File: src/rtl/fetch_unit_pkg.sv
// rtl/fetch_unit_pkg.sv - shared instruction header: opcodes, widths, fetch FSM encoding
package fetch_unit_pkg;

  localparam int DEF_ADDR_W = 4;
  localparam int DEF_OP_W   = 8;

  localparam logic [7:0] OP_NOP    = 8'h00;
  localparam logic [7:0] OP_MOV_RI = 8'h10;
  localparam logic [7:0] OP_MOV_RR = 8'h11;
  localparam logic [7:0] OP_HLT    = 8'hFF;

  typedef enum logic [1:0] {
    ST_IDLE  = 2'b00,
    ST_FETCH = 2'b01,
    ST_ISSUE = 2'b10,
    ST_HALT  = 2'b11
  } state_e;

endpackage

File: src/rtl/fetch_unit_if.sv
// rtl/fetch_unit_if.sv - instruction memory and opcode issue handshakes of the fetch stage
interface fetch_unit_if #(
  parameter int ADDR_W = 4,
  parameter int OP_W   = 8
);
  logic              imem_req;
  logic [ADDR_W-1:0] imem_addr;
  logic [OP_W-1:0]   imem_rdata;
  logic              imem_valid;
  logic [OP_W-1:0]   opcode;
  logic              opcode_valid;
  logic              opcode_ready;

  modport master (
    output imem_req, imem_addr, opcode, opcode_valid,
    input  imem_rdata, imem_valid, opcode_ready
  );

  modport slave (
    input  imem_req, imem_addr, opcode, opcode_valid,
    output imem_rdata, imem_valid, opcode_ready
  );
endinterface

File: src/rtl/program_counter.sv
// rtl/program_counter.sv - program counter register with load and modulo-2^ADDR_W increment
module program_counter #(
  parameter int ADDR_W = 4
) (
  input  logic              clk,
  input  logic              rst_n,
  input  logic              inc,
  input  logic              load,
  input  logic [ADDR_W-1:0] load_addr,
  output logic [ADDR_W-1:0] pc
);

  // load wins over inc; the FSM never asserts both
  always_ff @(posedge clk or negedge rst_n) begin
    if (!rst_n) begin
      pc <= '0;
    end else if (load) begin
      pc <= load_addr;
    end else if (inc) begin
      pc <= pc + ADDR_W'(1);
    end
  end

endmodule

File: src/rtl/fetch_unit.sv
// rtl/fetch_unit.sv - fetch stage: reads opcodes from imem and issues them to the decoder
module fetch_unit
  import fetch_unit_pkg::*;
#(
  parameter int ADDR_W = DEF_ADDR_W,
  parameter int OP_W   = DEF_OP_W
) (
  input  logic              clk,
  input  logic              rst_n,
  input  logic              run,
  fetch_unit_if.master      bus,
  input  logic              jump_en,
  input  logic [ADDR_W-1:0] jump_addr,
  output logic [ADDR_W-1:0] pc,
  output logic              halted
);

  state_e          state, state_nxt;
  logic [OP_W-1:0] opcode_q;
  logic            pc_inc, pc_load;

  program_counter #(.ADDR_W(ADDR_W)) u_pc (
    .clk       (clk),
    .rst_n     (rst_n),
    .inc       (pc_inc),
    .load      (pc_load),
    .load_addr (jump_addr),
    .pc        (pc)
  );

  always_ff @(posedge clk or negedge rst_n) begin
    if (!rst_n) begin
      state <= ST_IDLE;
    end else begin
      state <= state_nxt;
    end
  end

  always_ff @(posedge clk or negedge rst_n) begin
    if (!rst_n) begin
      opcode_q <= OP_W'(OP_NOP);
    end else if (state == ST_FETCH && bus.imem_valid) begin
      opcode_q <= bus.imem_rdata;
    end
  end

  always_comb begin
    state_nxt = state;
    pc_inc    = 1'b0;
    pc_load   = 1'b0;
    case (state)
      ST_IDLE: begin
        if (run) state_nxt = ST_FETCH;
      end
      ST_FETCH: begin
        if (bus.imem_valid) state_nxt = ST_ISSUE;
      end
      ST_ISSUE: begin
        // HLT still advances pc so a resume continues after it, ignoring jump_en
        if (bus.opcode_ready) begin
          if (opcode_q == OP_W'(OP_HLT)) begin
            pc_inc    = 1'b1;
            state_nxt = ST_HALT;
          end else if (jump_en) begin
            pc_load   = 1'b1;
            state_nxt = ST_FETCH;
          end else begin
            pc_inc    = 1'b1;
            state_nxt = ST_FETCH;
          end
        end
      end
      ST_HALT: begin
        if (run) state_nxt = ST_FETCH;
      end
      default: state_nxt = ST_IDLE;
    endcase
  end

  assign bus.imem_req     = (state == ST_FETCH);
  assign bus.imem_addr    = bus.imem_req ? pc : '0;
  assign bus.opcode       = opcode_q;
  assign bus.opcode_valid = (state == ST_ISSUE);
  assign halted           = (state == ST_HALT);

endmodule

File: src/flat_wrapper.sv
// flat-port wrapper written by rule: the top's interface ports become plain ports
module fetch_unit_flat import fetch_unit_pkg::*;
#(
  parameter int ADDR_W = DEF_ADDR_W,
  parameter int OP_W   = DEF_OP_W
)
  (clk, rst_n, run, jump_en, jump_addr, pc, halted, bus_imem_req, bus_imem_addr, bus_opcode, bus_opcode_valid, bus_imem_rdata, bus_imem_valid, bus_opcode_ready);
  fetch_unit_if #(.ADDR_W(ADDR_W), .OP_W(OP_W)) bus_i ();
  input  logic clk;
  input  logic rst_n;
  input  logic run;
  input  logic jump_en;
  input  logic [ADDR_W-1:0] jump_addr;
  output logic [ADDR_W-1:0] pc;
  output logic halted;
  output wire logic [$bits(bus_i.imem_req)-1:0] bus_imem_req;
  output wire logic [$bits(bus_i.imem_addr)-1:0] bus_imem_addr;
  output wire logic [$bits(bus_i.opcode)-1:0] bus_opcode;
  output wire logic [$bits(bus_i.opcode_valid)-1:0] bus_opcode_valid;
  input wire logic [$bits(bus_i.imem_rdata)-1:0] bus_imem_rdata;
  input wire logic [$bits(bus_i.imem_valid)-1:0] bus_imem_valid;
  input wire logic [$bits(bus_i.opcode_ready)-1:0] bus_opcode_ready;
  assign bus_imem_req = bus_i.imem_req;
  assign bus_imem_addr = bus_i.imem_addr;
  assign bus_opcode = bus_i.opcode;
  assign bus_opcode_valid = bus_i.opcode_valid;
  assign bus_i.imem_rdata = bus_imem_rdata;
  assign bus_i.imem_valid = bus_imem_valid;
  assign bus_i.opcode_ready = bus_opcode_ready;
  fetch_unit #(.ADDR_W(ADDR_W), .OP_W(OP_W)) u_core (.clk(clk), .rst_n(rst_n), .run(run), .bus(bus_i), .jump_en(jump_en), .jump_addr(jump_addr), .pc(pc), .halted(halted));
endmodule
File: config.mk
export PLATFORM = asap7
export DESIGN_NAME = fetch_unit_flat
export DESIGN_NICKNAME = d
export VERILOG_FILES = /design/src/rtl/fetch_unit_pkg.sv /design/src/rtl/fetch_unit_if.sv /design/src/rtl/program_counter.sv /design/src/rtl/fetch_unit.sv /design/src/flat_wrapper.sv
export SDC_FILE = /design/constraint.sdc
export NUM_CORES = 1
export LEC_CHECK = 0
export BUFFER_PORTS_ARGS = -buffer_cell BUFx2_ASAP7_75t_R
export CORE_MARGIN = 0.75
export CORE_UTILIZATION = 40
export CORNER = WC
export CTS_CLUSTER_SIZE = 16
export DETAILED_ROUTE_END_ITERATION = 12
export GPL_ROUTABILITY_DRIVEN = 0
export PLACE_DENSITY = 0.68
export SKIP_LAST_GASP = 1
export SYNTH_ARGS = -nofsm -noshare
export SYNTH_HDL_FRONTEND = slang
export SYNTH_SLANG_ARGS = --single-unit
File: constraint.sdc
# times in ps, capacitances in fF
create_clock -name clk -period 650 [get_ports clk]
set_clock_uncertainty 10 [all_clocks]
set_input_delay 32.5 -clock clk [delete_from_list [all_inputs] [get_ports clk]]
set_output_delay 32.5 -clock clk [all_outputs]
set_load 5 [all_outputs]
# --- After elaboration in Yosys (flattened, before gate mapping) ---
# Index checks and enable logic that the tools add are counted.
totals:
  latchBits: 0
  memories: 0
  romBits: 0
  inputBits: 18
  word_cells: 32
  output_inout_bits: 19
  reg_bits: 14
  ramBits: 0
op_classes:
  shifts: 0
  n_addsub: 1
  reduce_logical: 5
  mux: 16
  n_div: 0
  n_bitwise: 0
  order_cmp: 0
  n_eq_ne: 7
  multipliers: 0
op_table:
  columns: ["cell", "n"]
  rows:
  - ["4-bit two-way mux", 3]
  - ["8-bit == test, second input constant", 1]
  - ["1-bit two-way mux", 8]
  - ["2-bit two-way mux", 4]
  - ["2-bit case mux with 3 select lines", 1]
  - ["4-bit by 1-bit adder with 4-bit output, second input constant", 1]
  - ["2-bit == test, second input constant", 2]
  - ["2-bit by 1-bit inequality test with 1-bit output, second input constant", 2]
  - ["3-bit AND reduction", 1]
  - ["2-bit by 1-bit == test with 1-bit output, second input constant", 1]
  - ["2-bit logical NOT", 1]
  - ["2-bit inequality test, second input constant", 1]
  - ["2-bit nonzero test", 1]
  - ["2-bit OR reduction", 1]
  - ["1-bit logical AND", 1]

# --- Depth between registers and ports, before layout ---
# Gate-level depths: netlist of run 1.
depth:
  word_depth: 6
  ltp_mapped: 5
  ltp_nobuf: 4

# --- Hierarchy ---
# A second synthesis of run 1 with hierarchy kept.
hier_totals:
  hier_cells: 91
  area_unflattened_um2: 13.137
by_module_without_submodules:
  columns: ["module", "n_inst", "area_per_inst_um2", "cells_each"]
  rows:
  - ["fetch_unit", 1, 9.215, 64]
  - ["program_counter", 1, 3.922, 27]

# --- Worst setup path before layout of run 1 ---
# OpenSTA, ideal clock, no wires.
synth_timing:
  path_kind: "reg-to-reg"
  from: "register u_core.opcode_q[0] (netlist: u_core.bus.opcode[0])"
  to: "register u_core.u_pc.pc[0]"
  n_path_buf: 1
  synth_period_minus_slack_ps: 359.0
  required_ps: 629.4
  path_stages_with_launch: 6
  setup_time_ps: 10.6
  arrival_time_ps: 338.5
  slack_ps: 291.0
  cell_sequence: "DFFASRHQNx1 OR4x1 OA21x2 OR3x1 OA211x2 BUFx6f"
synth_between:
  elab_chain_cells: 5
  word_cells_on_any_way: 9
  classes_between: "1 x eq/ne; 7 x mux; 1 x reduce/logical"
synth_lines:
  columns: ["element", "line_no", "source"]
  rows:
  - ["start: declaration", "fetch_unit.sv:19", "logic [OP_W-1:0] opcode_q;"]
  - ["start signal: assignment", "fetch_unit.sv:41", "opcode_q <= OP_W'(OP_NOP);"]
  - ["start signal: assignment", "fetch_unit.sv:43", "opcode_q <= bus.imem_rdata;"]
  - ["8-bit == test (*)", "fetch_unit.sv:61", "if (opcode_q == OP_W'(OP_HLT)) begin"]
  - ["1-bit two-way mux", "fetch_unit.sv:61", null]
  - ["1-bit two-way mux", "fetch_unit.sv:60", "if (bus.opcode_ready) begin"]
  - ["1-bit two-way mux", "fetch_unit.sv:51", "case (state)"]
  - ["4-bit two-way mux / 2-bit nonzero test (equally long branches)", null, null]
  - ["end signal: assignment", "program_counter.sv:18", "pc <= load_addr;"]
  - ["end signal: assignment", "program_counter.sv:20", "pc <= pc + ADDR_W'(1);"]
  - ["end: declaration", "program_counter.sv:10", "output logic [ADDR_W-1:0] pc"]
# Every way passes the cells marked *; elsewhere a longest branch is shown, timed or not.
# A chain may end at the register's enable or synchronous reset.

# --- Final worst setup path of run 1 ---
layout_timing:
  from: "register u_core.state[0]"
  to: "output port bus_imem_addr[0]"
layout_between:
  elab_chain_cells: 2
layout_lines:
  columns: ["element", "line_no", "source"]
  rows:
  - ["start: declaration", "fetch_unit.sv:18", "state_e state, state_nxt;"]
  - ["start signal: assignment", "fetch_unit.sv:35", "state <= state_nxt;"]
  - ["2-bit by 1-bit == test with 1-bit output", "fetch_unit.sv:80", "assign bus.imem_req = (state == ST_FETCH);"]
  - ["4-bit two-way mux", "fetch_unit.sv:81", "assign bus.imem_addr = bus.imem_req ? pc : '0;"]
  - ["end: declaration", "flat_wrapper.sv:17", "output wire logic [$bits(bus_i.imem_addr)-1:0] bus_imem_addr;"]
# Every way passes these cells.

==> flow_summary.json, run 1 <==
{
  "cts_sinks": 14,
  "synth_top_cell_area_share_pct": 45.7,
  "antennaDiodeCount": 0,
  "ys_top_cells_by_area": "DFFASRHQNx1 (46%), NOR2x1 (9.0%), AO21x1 (7.5%), AND3x1 (6.0%), INVx1 (6.0%)",
  "startpoint_type": "flop",
  "cts_buffers": 3,
  "postRouteAntennaNets": 0,
  "crit_path_start": "u_core.state[0]$_DFFE_PN0P_",
  "clk_pin_slew_ps": 41,
  "grt_pass1_wl_um": 417,
  "first_pass_iters": 2,
  "grt_start_max_net_pins": 17,
  "ys_seq_area_share_pct": 45.7,
  "switching_power_uw": 67.5,
  "area_growth_pct": 42.8,
  "whs_ps": 1.52,
  "remaining_drc_errors": 0,
  "htree_levels": 1,
  "first_iter_violations": 23,
  "max_slew_margin_pct": 35.4,
  "cts_setup_buffers": 0,
  "postLayoutCellArea_um2": 16.6,
  "crit_type": "reg -> out",
  "synth_top_cell_by_area": "DFFASRHQNx1",
  "dpl_cell_area_um2": 15.5,
  "cap_violations": 0,
  "worst_slew_pin_slew_ps": 207,
  "arrival_ps": 378,
  "multi_input_area_um2": 5.19,
  "viasPerCell": 5.25,
  "status": "complete, no violations",
  "p_clk_share_pct": 9.8,
  "fillers": 184,
  "internal_power_uw": 78.1,
  "initial_core_util_pct": 42.4,
  "power_frac_seq_pct": 33.2,
  "io_buffers": 36,
  "synthFlopType": "DFFASRHQNx1",
  "cts_resized": 0,
  "crit_required_ps": 608,
  "grt_overflow_total": 0,
  "ios": 37,
  "fp.dieH_um": 6.89,
  "fp.dieW_um": 6.89,
  "cts-root-buf": "BUFx2",
  "power_density_nw_per_um2": 8780,
  "hold_path.class": "in -> reg",
  "cp_max_fo": 11,
  "timing.final.crit_share_pct": 64.7,
  "coreArea_um2": 27.4,
  "switching_share_pct": 46.3,
  "synth.avg_cell_area_um2": 0.131,
  "p_comb_share_pct": 57.0,
  "post_drt_wl_per_cell_um": 1.30,
  "setup-tns-final_ps": 0,
  "synthesis.area_um2": 11.6,
  "hpwl_um": 187,
  "finalCoreUtilization_pct": 60.5,
  "synth_cells": 89,
  "fmax_mhz": 2380,
  "irDropWorstVdd_mv": 4.11,
  "setup_viol": 0,
  "clk_latency_ps": 62,
  "cts_hold_buf": 9,
  "ys_ff_latch": 14,
  "grt_usage_pct": 6.71,
  "slew_violations": 0,
  "dr_total_vias": 971,
  "final-hold-violation-count": 0,
  "yosys_warnings": 1,
  "r2r_start": "u_core.state[1]$_DFFE_PN0P_",
  "hold_start": "jump_addr[3]",
  "clk_path_buf_depth": 2,
  "drive_gt1_share_pct": 41.5,
  "synth_common_cells": "INVx1 (16), DFFASRHQNx1 (14), NOR2x1 (12)",
  "power_leakage_nw": 148,
  "ff_latch_area_um2": 5.31,
  "wirelength_um": 240,
  "finalNetCount": 166,
  "post-route-min-period_ps": 421,
  "fin_total_pwr_uw": 146,
  "async_flop_share_pct": 100,
  "synth_most_common_cell": "INVx1",
  "rows": 19,
  "die_area_um2": 47.5,
  "synth_cell_types": 19,
  "rsz0062_at_grt": "false",
  "cts_tree": "built",
  "end_kind": "primary output",
  "grt_pass1_vias": 980
}
layer usage:
layer | wire, µm | vias to the layer above | GRT usage (%)
M1 | - | 389 | -
M2 | 92 | 504 | 14.0
M3 | 110 | 57 | 13.1
M4 | 21 | 21 | 2.85
M5 | 16 | 0 | 3.13
M6 | 0 | 0 | 0
M7 | 0 | - | 0
per-stage QoR:
stage                     worst slack, ps  cells
after global routing                  212    185
after global placement                253    172
after CTS                             229    185
after detailed placement              241    172
final                                 229    185
after floorplan                       291    102
registers in the layout, indices dropped and copies added, names as in the netlist:
name               flops
u_core.bus.opcode      8
u_core.u_pc.pc         4
u_core.state           2
power groups by stage:
stage | Clock (mW) | Combinational, mW | Sequential [mW]
2_1_floorplan | 0 | 0.0703 | 0.0438
3_3_place_gp | 0 | 0.0822 | 0.0487
3_5_place_dp | 0 | 0.0828 | 0.0491
4_1_cts | 0.0143 | 0.0839 | 0.0485
5_1_grt | 0.0151 | 0.0873 | 0.0497
6_report | 0.0142 | 0.0831 | 0.0484
path summary, 6_finish.rpt:
kind,end,slack [ps],cells past startpoint
setup / recovery,bus_imem_addr[0],229,3
hold / removal,u_core.u_pc.pc[3]$_DFFE_PN0P_,2,3
setup reg to reg,u_core.bus.opcode[4]$_DFFE_PN0P_,239,4
hold reg to reg,u_core.bus.opcode[3]$_DFFE_PN0P_,106,2
max in group asynchronous,u_core.bus.opcode[5]$_DFFE_PN0P_,594,3
min in group asynchronous,u_core.u_pc.pc[3]$_DFFE_PN0P_,5,3
final cells by class:
class                   instances  share of cell area (%)
flip-flops and latches         14                    32.0
multi-input cells              54                    31.3
repair buffers                 45                    19.8
well taps                      38                    6.68
inverters                      16                    4.22
tie cells                      14                    3.69
clock buffers                   4                    2.37
kinds of logic after synthesis:
group | after synthesis | share of synthesized area, %
and+or+nand+nor | 34 | 26.5
buffers and inverters | 20 | 9.28
AOI/OAI and AO/OA | 17 | 14.1
DFF | 14 | 45.7
xor gates and xnor gates | 3 | 4.14
other | 1 | 0.376
placed cells by master, fill, tap and decap left out:
| cell | count |
|---|---|
| BUFx2 | 48 |
| INVx1 | 16 |
| DFFASRHQNx1 | 14 |
| TIEHIx1 | 14 |
| NOR2x1 | 12 |
| AO21x1 | 10 |
| AND3x1 | 8 |
| NAND2x1 | 5 |
| OA21x2 | 4 |
| OA211x2 | 3 |
| XNOR2x2 | 3 |
| OR3x1 | 2 |
| OR4x1 | 2 |
| AND4x1 | 2 |
| AND2x2 | 1 |
| OR3x2 | 1 |
| AND5x1 | 1 |
| BUFx8 | 1 |
critical path: stages (launching register included):
cell and delay, ps:
DFFASRHQNx1 147, INVx1 71, AND3x1 52, BUFx2 44
Note: power is estimated with default switching activity, not from simulation.
==> run 2, diff against run 1 <==
Settings changed: ABC_AREA from default to 1, PLACE_DENSITY 0.68 to 0.69.
Clock period 650 ps to 380 ps, I/O delays scaled along.
==> run 2 against run 1 <==
Against the previous run: worst setup slack got worse by 210 ps; largest power group unchanged; cell count rose by 23%; highest routed layer unchanged; clock power rose by 18%; sequential power rose by 72%; combinational power rose by 110%; total power rose by 89%; non-clock buffer count rose by 18.
==> flow_summary.json, run 2 <==
{
  "async_flop_share_pct": 100,
  "area_growth_pct": 45.0,
  "p_clk_share_pct": 6.1,
  "hpwl_um": 221,
  "postLayoutCellArea_um2": 20.2,
  "grt_pass1_wl_um": 455,
  "htree_levels": 1,
  "power_leakage_nw": 194,
  "fp.dieH_um": 7.40,
  "ys_top_cells_by_area": "DFFASRHQNx1 (38%), NOR2x1 (14%), NAND2x1 (6.3%), AO21x1 (5.6%), INVx1 (5.3%)",
  "cpMaxStageDelayCell": "DFFASRHQNx1",
  "yosys.area_share.xor_xnor_pct": 0,
  "clk_path_buf_depth": 2,
  "crit_type": "reg -> out",
  "min_path_cells": 4,
  "fp.dieW_um": 7.40,
  "internal_power_uw": 136,
  "synth_most_common_cell": "NOR2x1",
  "max_slew_margin_pct": 69.6,
  "grt_overflow_total": 0,
  "grt_pass1_vias": 1169,
  "grt_usage_pct": 6.84,
  "ys_seq_area_share_pct": 38.1,
  "synth_top_cell_by_area": "DFFASRHQNx1",
  "power_frac_seq_pct": 30.2,
  "p_comb_share_pct": 63.7,
  "crit_required_ps": 351,
  "fmax_mhz": 2790,
  "io_buffers": 36,
  "first_iter_violations": 9,
  "finalNetCount": 206,
  "cap_violations": 0,
  "ys_ff_latch": 14,
  "coreArea_um2": 33.4,
  "cts_sinks": 14,
  "ff2ff_path_depth": 7,
  "final-hold-violation-count": 0,
  "dr_total_vias": 1112,
  "setup_viol": 0,
  "irDropWorstVdd_mv": 7.11,
  "slew_violations": 0,
  "cp_max_fo": 6,
  "synth-simple-area-share_pct": 37.2,
  "timing.final.crit_share_pct": 94.4,
  "post_drt_wl_per_cell_um": 1.20,
  "post-route-min-period_ps": 359,
  "startpoint_type": "flop",
  "final_common_cell": "BUFx2",
  "grt_start_max_net_pins": 17,
  "hold_path.class": "in -> reg",
  "layout_common_cells": "BUFx2 (63), NOR2x1 (22), INVx1 (17)",
  "ios": 37,
  "rows": 21,
  "synth_top_cell_area_share_pct": 38.1,
  "synth_common_cells": "NOR2x1 (22), INVx1 (17), DFFASRHQNx1 (14)",
  "synth_comb_area_leader": "simple AND/OR/NAND/NOR gates",
  "viasPerCell": 4.88,
  "dr_wl_m4_um": 21,
  "synthesis.area_um2": 13.9,
  "cts-root-buf": "BUFx2",
  "first_pass_iters": 2,
  "m2_length_um": 98,
  "synthFlopType": "DFFASRHQNx1",
  "worstPathCellList": "BUFx3 > NAND2x2 > NOR2x1 > BUFx2",
  "initial_core_util_pct": 41.8,
  "antennaDiodeCount": 0,
  "power_density_nw_per_um2": 13600,
  "drive_gt1_share_pct": 45.2,
  "synth_cell_types": 23,
  "synth-compound-area-share_pct": 13.8,
  "synth_cells": 109,
  "worst_slew_pin_slew_ps": 97.2,
  "clk_pin_slew_ps": 39,
  "switching_share_pct": 50.6,
  "synth_fa_ha_area_share_pct": 0,
  "largest_reg_flops": 8,
  "rsz0062_at_grt": "false",
  "switching_power_uw": 139,
  "end_kind": "primary output",
  "status": "complete, no violations",
  "routed-wl-m3_um": 145,
  "setup-tns-final_ps": 0,
  "dpl_cell_area_um2": 18.2,
  "remaining_drc_errors": 0,
  "arrival_ps": 330,
  "cts_tree": "built",
  "synth.avg_cell_area_um2": 0.128,
  "max_stage_delay_ps": 117,
  "clk_latency_ps": 62,
  "die_area_um2": 54.8,
  "yosys_warnings": 1,
  "cts_buffers": 3,
  "postRouteAntennaNets": 0,
  "wirelength_um": 274
}
## run 2: cell types whose count changed in the layout (fill, tap and decap cells not counted), moves of 3 or more
cell,delta
BUFx2,+15
NOR2x1,+10
AND3x1,-7
AOI21x1,+6
NAND2x1,+5
AND2x2,+4
INVx2,+4
NOR2x2,+4
OA211x2,-3
OA21x2,-3
XNOR2x2,-3
## run 2: cells by family (layout without fill, tap and decap cells)
family | count (synthesis) | in the layout
AND/OR/NAND/NOR | 51 | 51
flip-flops | 14 | 14
buffers and inverters | 24 | 88
AO/OA/AOI/OAI | 19 | 19
other | 1 | 14
## run 2: final cells by class
type / instances / area [µm²]
clock buffer: 3 / 0.219
fill: 186 / 13.2
inverter: 22 / 1.06
multi-input combinational: 70 / 7.12
sequential: 14 / 5.31
tap: 42 / 1.22
tie: 14 / 0.612
timing repair buffer: 63 / 4.67
## run 2: repair_timing
action	4_1_cts	5_1_grt
endpoints found under the hold margin	25	1
resized for setup	0	0
endpoints found under the setup margin	2	1
setup buffers	1	1
pin swaps	0	0
gates cloned	0	0
hold buffers	21	1
## run 2: through the flow
stage                     std cells  hold slack [ps]  utilization, %  power (mW)  setup WS (ps)
final                           228             6.94            60.6       0.276           21.5
after detailed placement        201             26.8            54.6       0.255           14.2
after global placement          201             26.6            54.6       0.252           22.2
after global routing            228             3.86            60.6       0.288           4.46
after floorplan                 122            -19.2               -       0.216           10.7
after CTS                       226           0.0966            60.1       0.276           14.8
## run 2: power by group through the flow
stage	registers (mW)	logic, mW	clock network [mW]
floorplan	0.0837	0.133	0
global placement	0.0848	0.167	0
detailed placement	0.0858	0.169	0
CTS	0.0838	0.175	0.0171
global route	0.0852	0.184	0.0185
finish	0.0832	0.176	0.0168
## run 2: path summary, 6_finish.rpt
kind                                          startpoint                               end  slack, ps
setup / recovery             u_core.state[1]$_DFFE_PN0P_                  bus_imem_addr[0]         21
hold / removal                          bus_opcode_ready     u_core.u_pc.pc[3]$_DFFE_PN0P_          7
setup reg to reg             u_core.state[0]$_DFFE_PN0P_     u_core.u_pc.pc[2]$_DFFE_PN0P_         23
hold reg to reg            u_core.u_pc.pc[3]$_DFFE_PN0P_     u_core.u_pc.pc[3]$_DFFE_PN0P_        109
max in group asynchronous                          rst_n  u_core.bus.opcode[6]$_DFFE_PN0P_        310
min in group asynchronous                          rst_n     u_core.u_pc.pc[3]$_DFFE_PN0P_         16
## run 2: critical path: cells and delay by family, from the launching register on
family,cells,cell delay [ps]
DFF,1,117
and+or+nand+nor,2,57
buffers and inverters,2,94
## run 2: per-layer routing
| metal | share of wire (%) | GRT usage (%) | vias to the layer above |
|---|---|---|---|
| M1 | - | - | 470 |
| M2 | 36 | 12.9 | 564 |
| M3 | 53 | 15.7 | 59 |
| M4 | 7.7 | 2.09 | 19 |
| M5 | 3.3 | 2.53 | 0 |
| M6 | 0 | 0 | 0 |
| M7 | 0 | 0 | - |
==> run 3, diff against run 2 <==
Settings changed: CORE_MARGIN 0.75 to default.
==> run 3 against run 2 <==
Against the previous run: count of clock-buffer cells in the layout grew 1; register-to-register slack worse by 4 ps; wire length is 1.1% lower; total power grew 1.8%; critical endpoint is now u_core.u_pc.pc[2]$_DFFE_PN0P_; worst setup slack worse by 3.2 ps; combinational power about the same; sequential power decreased by 2.5%; sequential share of layout area is 0.057 points lower; first-iteration DRC count grew 11%; cell area increased by 0.22%; global-route usage fell by 0.90 points.
==> flow_summary.json, run 3 (synthesis gave the netlist of run 2 again) <==
{
  "rows": 21,
  "irDropWorstVdd_mv": 8.07,
  "cap_violations": 0,
  "layout_common_cells": "BUFx2 (64), NOR2x1 (22), INVx1 (17)",
  "rsz0062_at_grt": "false",
  "cts_buffers": 3,
  "p_clk_share_pct": 8.6,
  "ios": 37,
  "clk_pin_slew_ps": 40,
  "grt_overflow_total": 0,
  "io_buffers": 36,
  "grt-busiest-layer": "M3",
  "startpoint_type": "flop",
  "fp.dieH_um": 7.90,
  "status": "complete, no violations",
  "grt_pass1_vias": 1141,
  "dr_wl_m4_um": 28,
  "largest_reg_flops": 8,
  "first_iter_violations": 10,
  "hold_path.class": "in -> reg",
  "grt_start_max_net_pins": 17,
  "cp_max_fo": 4,
  "dpl_cell_area_um2": 18.3,
  "slew_violations": 0,
  "clk_path_buf_depth": 2,
  "p_comb_share_pct": 62.5,
  "hold_start": "bus_opcode_ready",
  "setup_slack_ps": 18.2,
  "power_leakage_nw": 194,
  "hpwl_um": 225,
  "r2r_start": "u_core.state[1]$_DFFE_PN0P_",
  "crit_required_ps": 406,
  "worst_slew_pin_slew_ps": 98.5,
  "arrival_ps": 387,
  "wirelength_um": 271,
  "power_frac_seq_pct": 28.9,
  "cts_tree": "built",
  "place_ws_ps": 22.7,
  "internal_power_uw": 140,
  "cts_sinks": 14,
  "r2r_slack_ps": 18,
  "max_slew_margin_pct": 69.2,
  "end_kind": "flop",
  "setup-tns-final_ps": 0,
  "drive_gt1_share_pct": 45.2,
  "htree_levels": 1,
  "power_density_nw_per_um2": 13900,
  "remaining_drc_errors": 0,
  "initial_core_util_pct": 42.2,
  "switching_share_pct": 49.9,
  "m2_length_um": 95,
  "final_common_cell": "BUFx2",
  "grt_pass1_wl_um": 463,
  "finalNetCount": 205,
  "setup_viol": 0,
  "crit_path_start": "u_core.state[1]$_DFFE_PN0P_",
  "fin_total_pwr_uw": 281,
  "post_drt_wl_per_cell_um": 1.19,
  "postRouteAntennaNets": 0,
  "area_growth_pct": 45.3,
  "post-route-min-period_ps": 362,
  "timing.final.crit_share_pct": 95.2,
  "coreArea_um2": 33.1,
  "grt_util_m2_pct": 10.9,
  "viasPerCell": 4.89,
  "finalCoreUtilization_pct": 61.2,
  "antennaDiodeCount": 0,
  "die_area_um2": 62.5,
  "final-hold-violation-count": 0,
  "grt.m3_usage_pct": 12.6,
  "fmax_mhz": 2760,
  "switching_power_uw": 140,
  "grtUsagem4_pct": 2.75,
  "cts-root-buf": "BUFx2",
  "clk_latency_ps": 62,
  "first_pass_iters": 2,
  "postLayoutCellArea_um2": 20.3,
  "fp.dieW_um": 7.90,
  "routed-wl-m3_um": 130,
  "crit_type": "reg -> reg",
  "dr_total_vias": 1114,
  "grt_usage_pct": 5.94
}
[run 3: changes by cell type in the layout (fill, tap and decap cells not counted)]
cell and change:
BUFx2 +1, BUFx5 -1, BUFx3 -1, BUFx8 +1
[run 3: critical path: stages (launching register included)]
cell and delay, ps:
DFFASRHQNx1 93, BUFx2 46, INVx2 22, NAND2x1 25
NOR2x1 31, NAND2x1 25, OAI21x1 27, INVx2 20
NOR2x2 18, NOR2x2 16
[run 3: power by group through the flow]
stage	combinational [mW]	sequential, mW	clock [mW]
floorplan	0.133	0.0837	0
finish	0.175	0.0811	0.0242
global route	0.183	0.0829	0.0256
global placement	0.169	0.0832	0
detailed placement	0.171	0.0840	0
CTS	0.178	0.0811	0.0249
[run 3: layout make-up]
| cell class | instances | area [µm²] |
|---|---|---|
| clock buffers | 4 | 0.394 |
| flip-flops and latches | 14 | 5.31 |
| tie cells | 14 | 0.612 |
| multi-input cells | 70 | 7.12 |
| repair buffers | 62 | 4.53 |
| well taps | 42 | 1.22 |
| fillers | 177 | 12.8 |
| inverters | 22 | 1.06 |
[run 3: per-stage QoR]
| step | instances | hold slack (ps) |
|---|---|---|
| 2_1_floorplan | 122 | -19.2 |
| 3_3_place_gp | 202 | 26.6 |
| 3_5_place_dp | 202 | 26.1 |
| 4_1_cts | 229 | 5.23 |
| 5_1_grt | 228 | 6.96 |
| 6_report | 228 | 7.92 |
[run 3: timing repair]
| action | in CTS | in global routing |
|---|---|---|
| hold endpoints to repair | 25 | 0 |
| cloned | 0 | 0 |
| hold buffers | 22 | 0 |
| setup buffers | 1 | 0 |
| gates resized for setup | 0 | 0 |
| endpoints found under the setup margin | 5 | 2 |
[run 3: final timing paths]
kind,end,cells past startpoint
setup / recovery,u_core.u_pc.pc[2]$_DFFE_PN0P_,9
hold / removal,u_core.u_pc.pc[3]$_DFFE_PN0P_,4
setup reg to reg,u_core.u_pc.pc[2]$_DFFE_PN0P_,9
hold reg to reg,u_core.u_pc.pc[3]$_DFFE_PN0P_,3
max in group asynchronous,u_core.bus.opcode[0]$_DFFE_PN0P_,4
min in group asynchronous,u_core.u_pc.pc[3]$_DFFE_PN0P_,4
[run 3: per-layer routing]
layer | vias to the layer above | part of all wire (%)
M7 | - | 0
M1 | 469 | -
M2 | 571 | 35
M4 | 20 | 10
M6 | 0 | 0
M5 | 0 | 6.3
M3 | 54 | 48
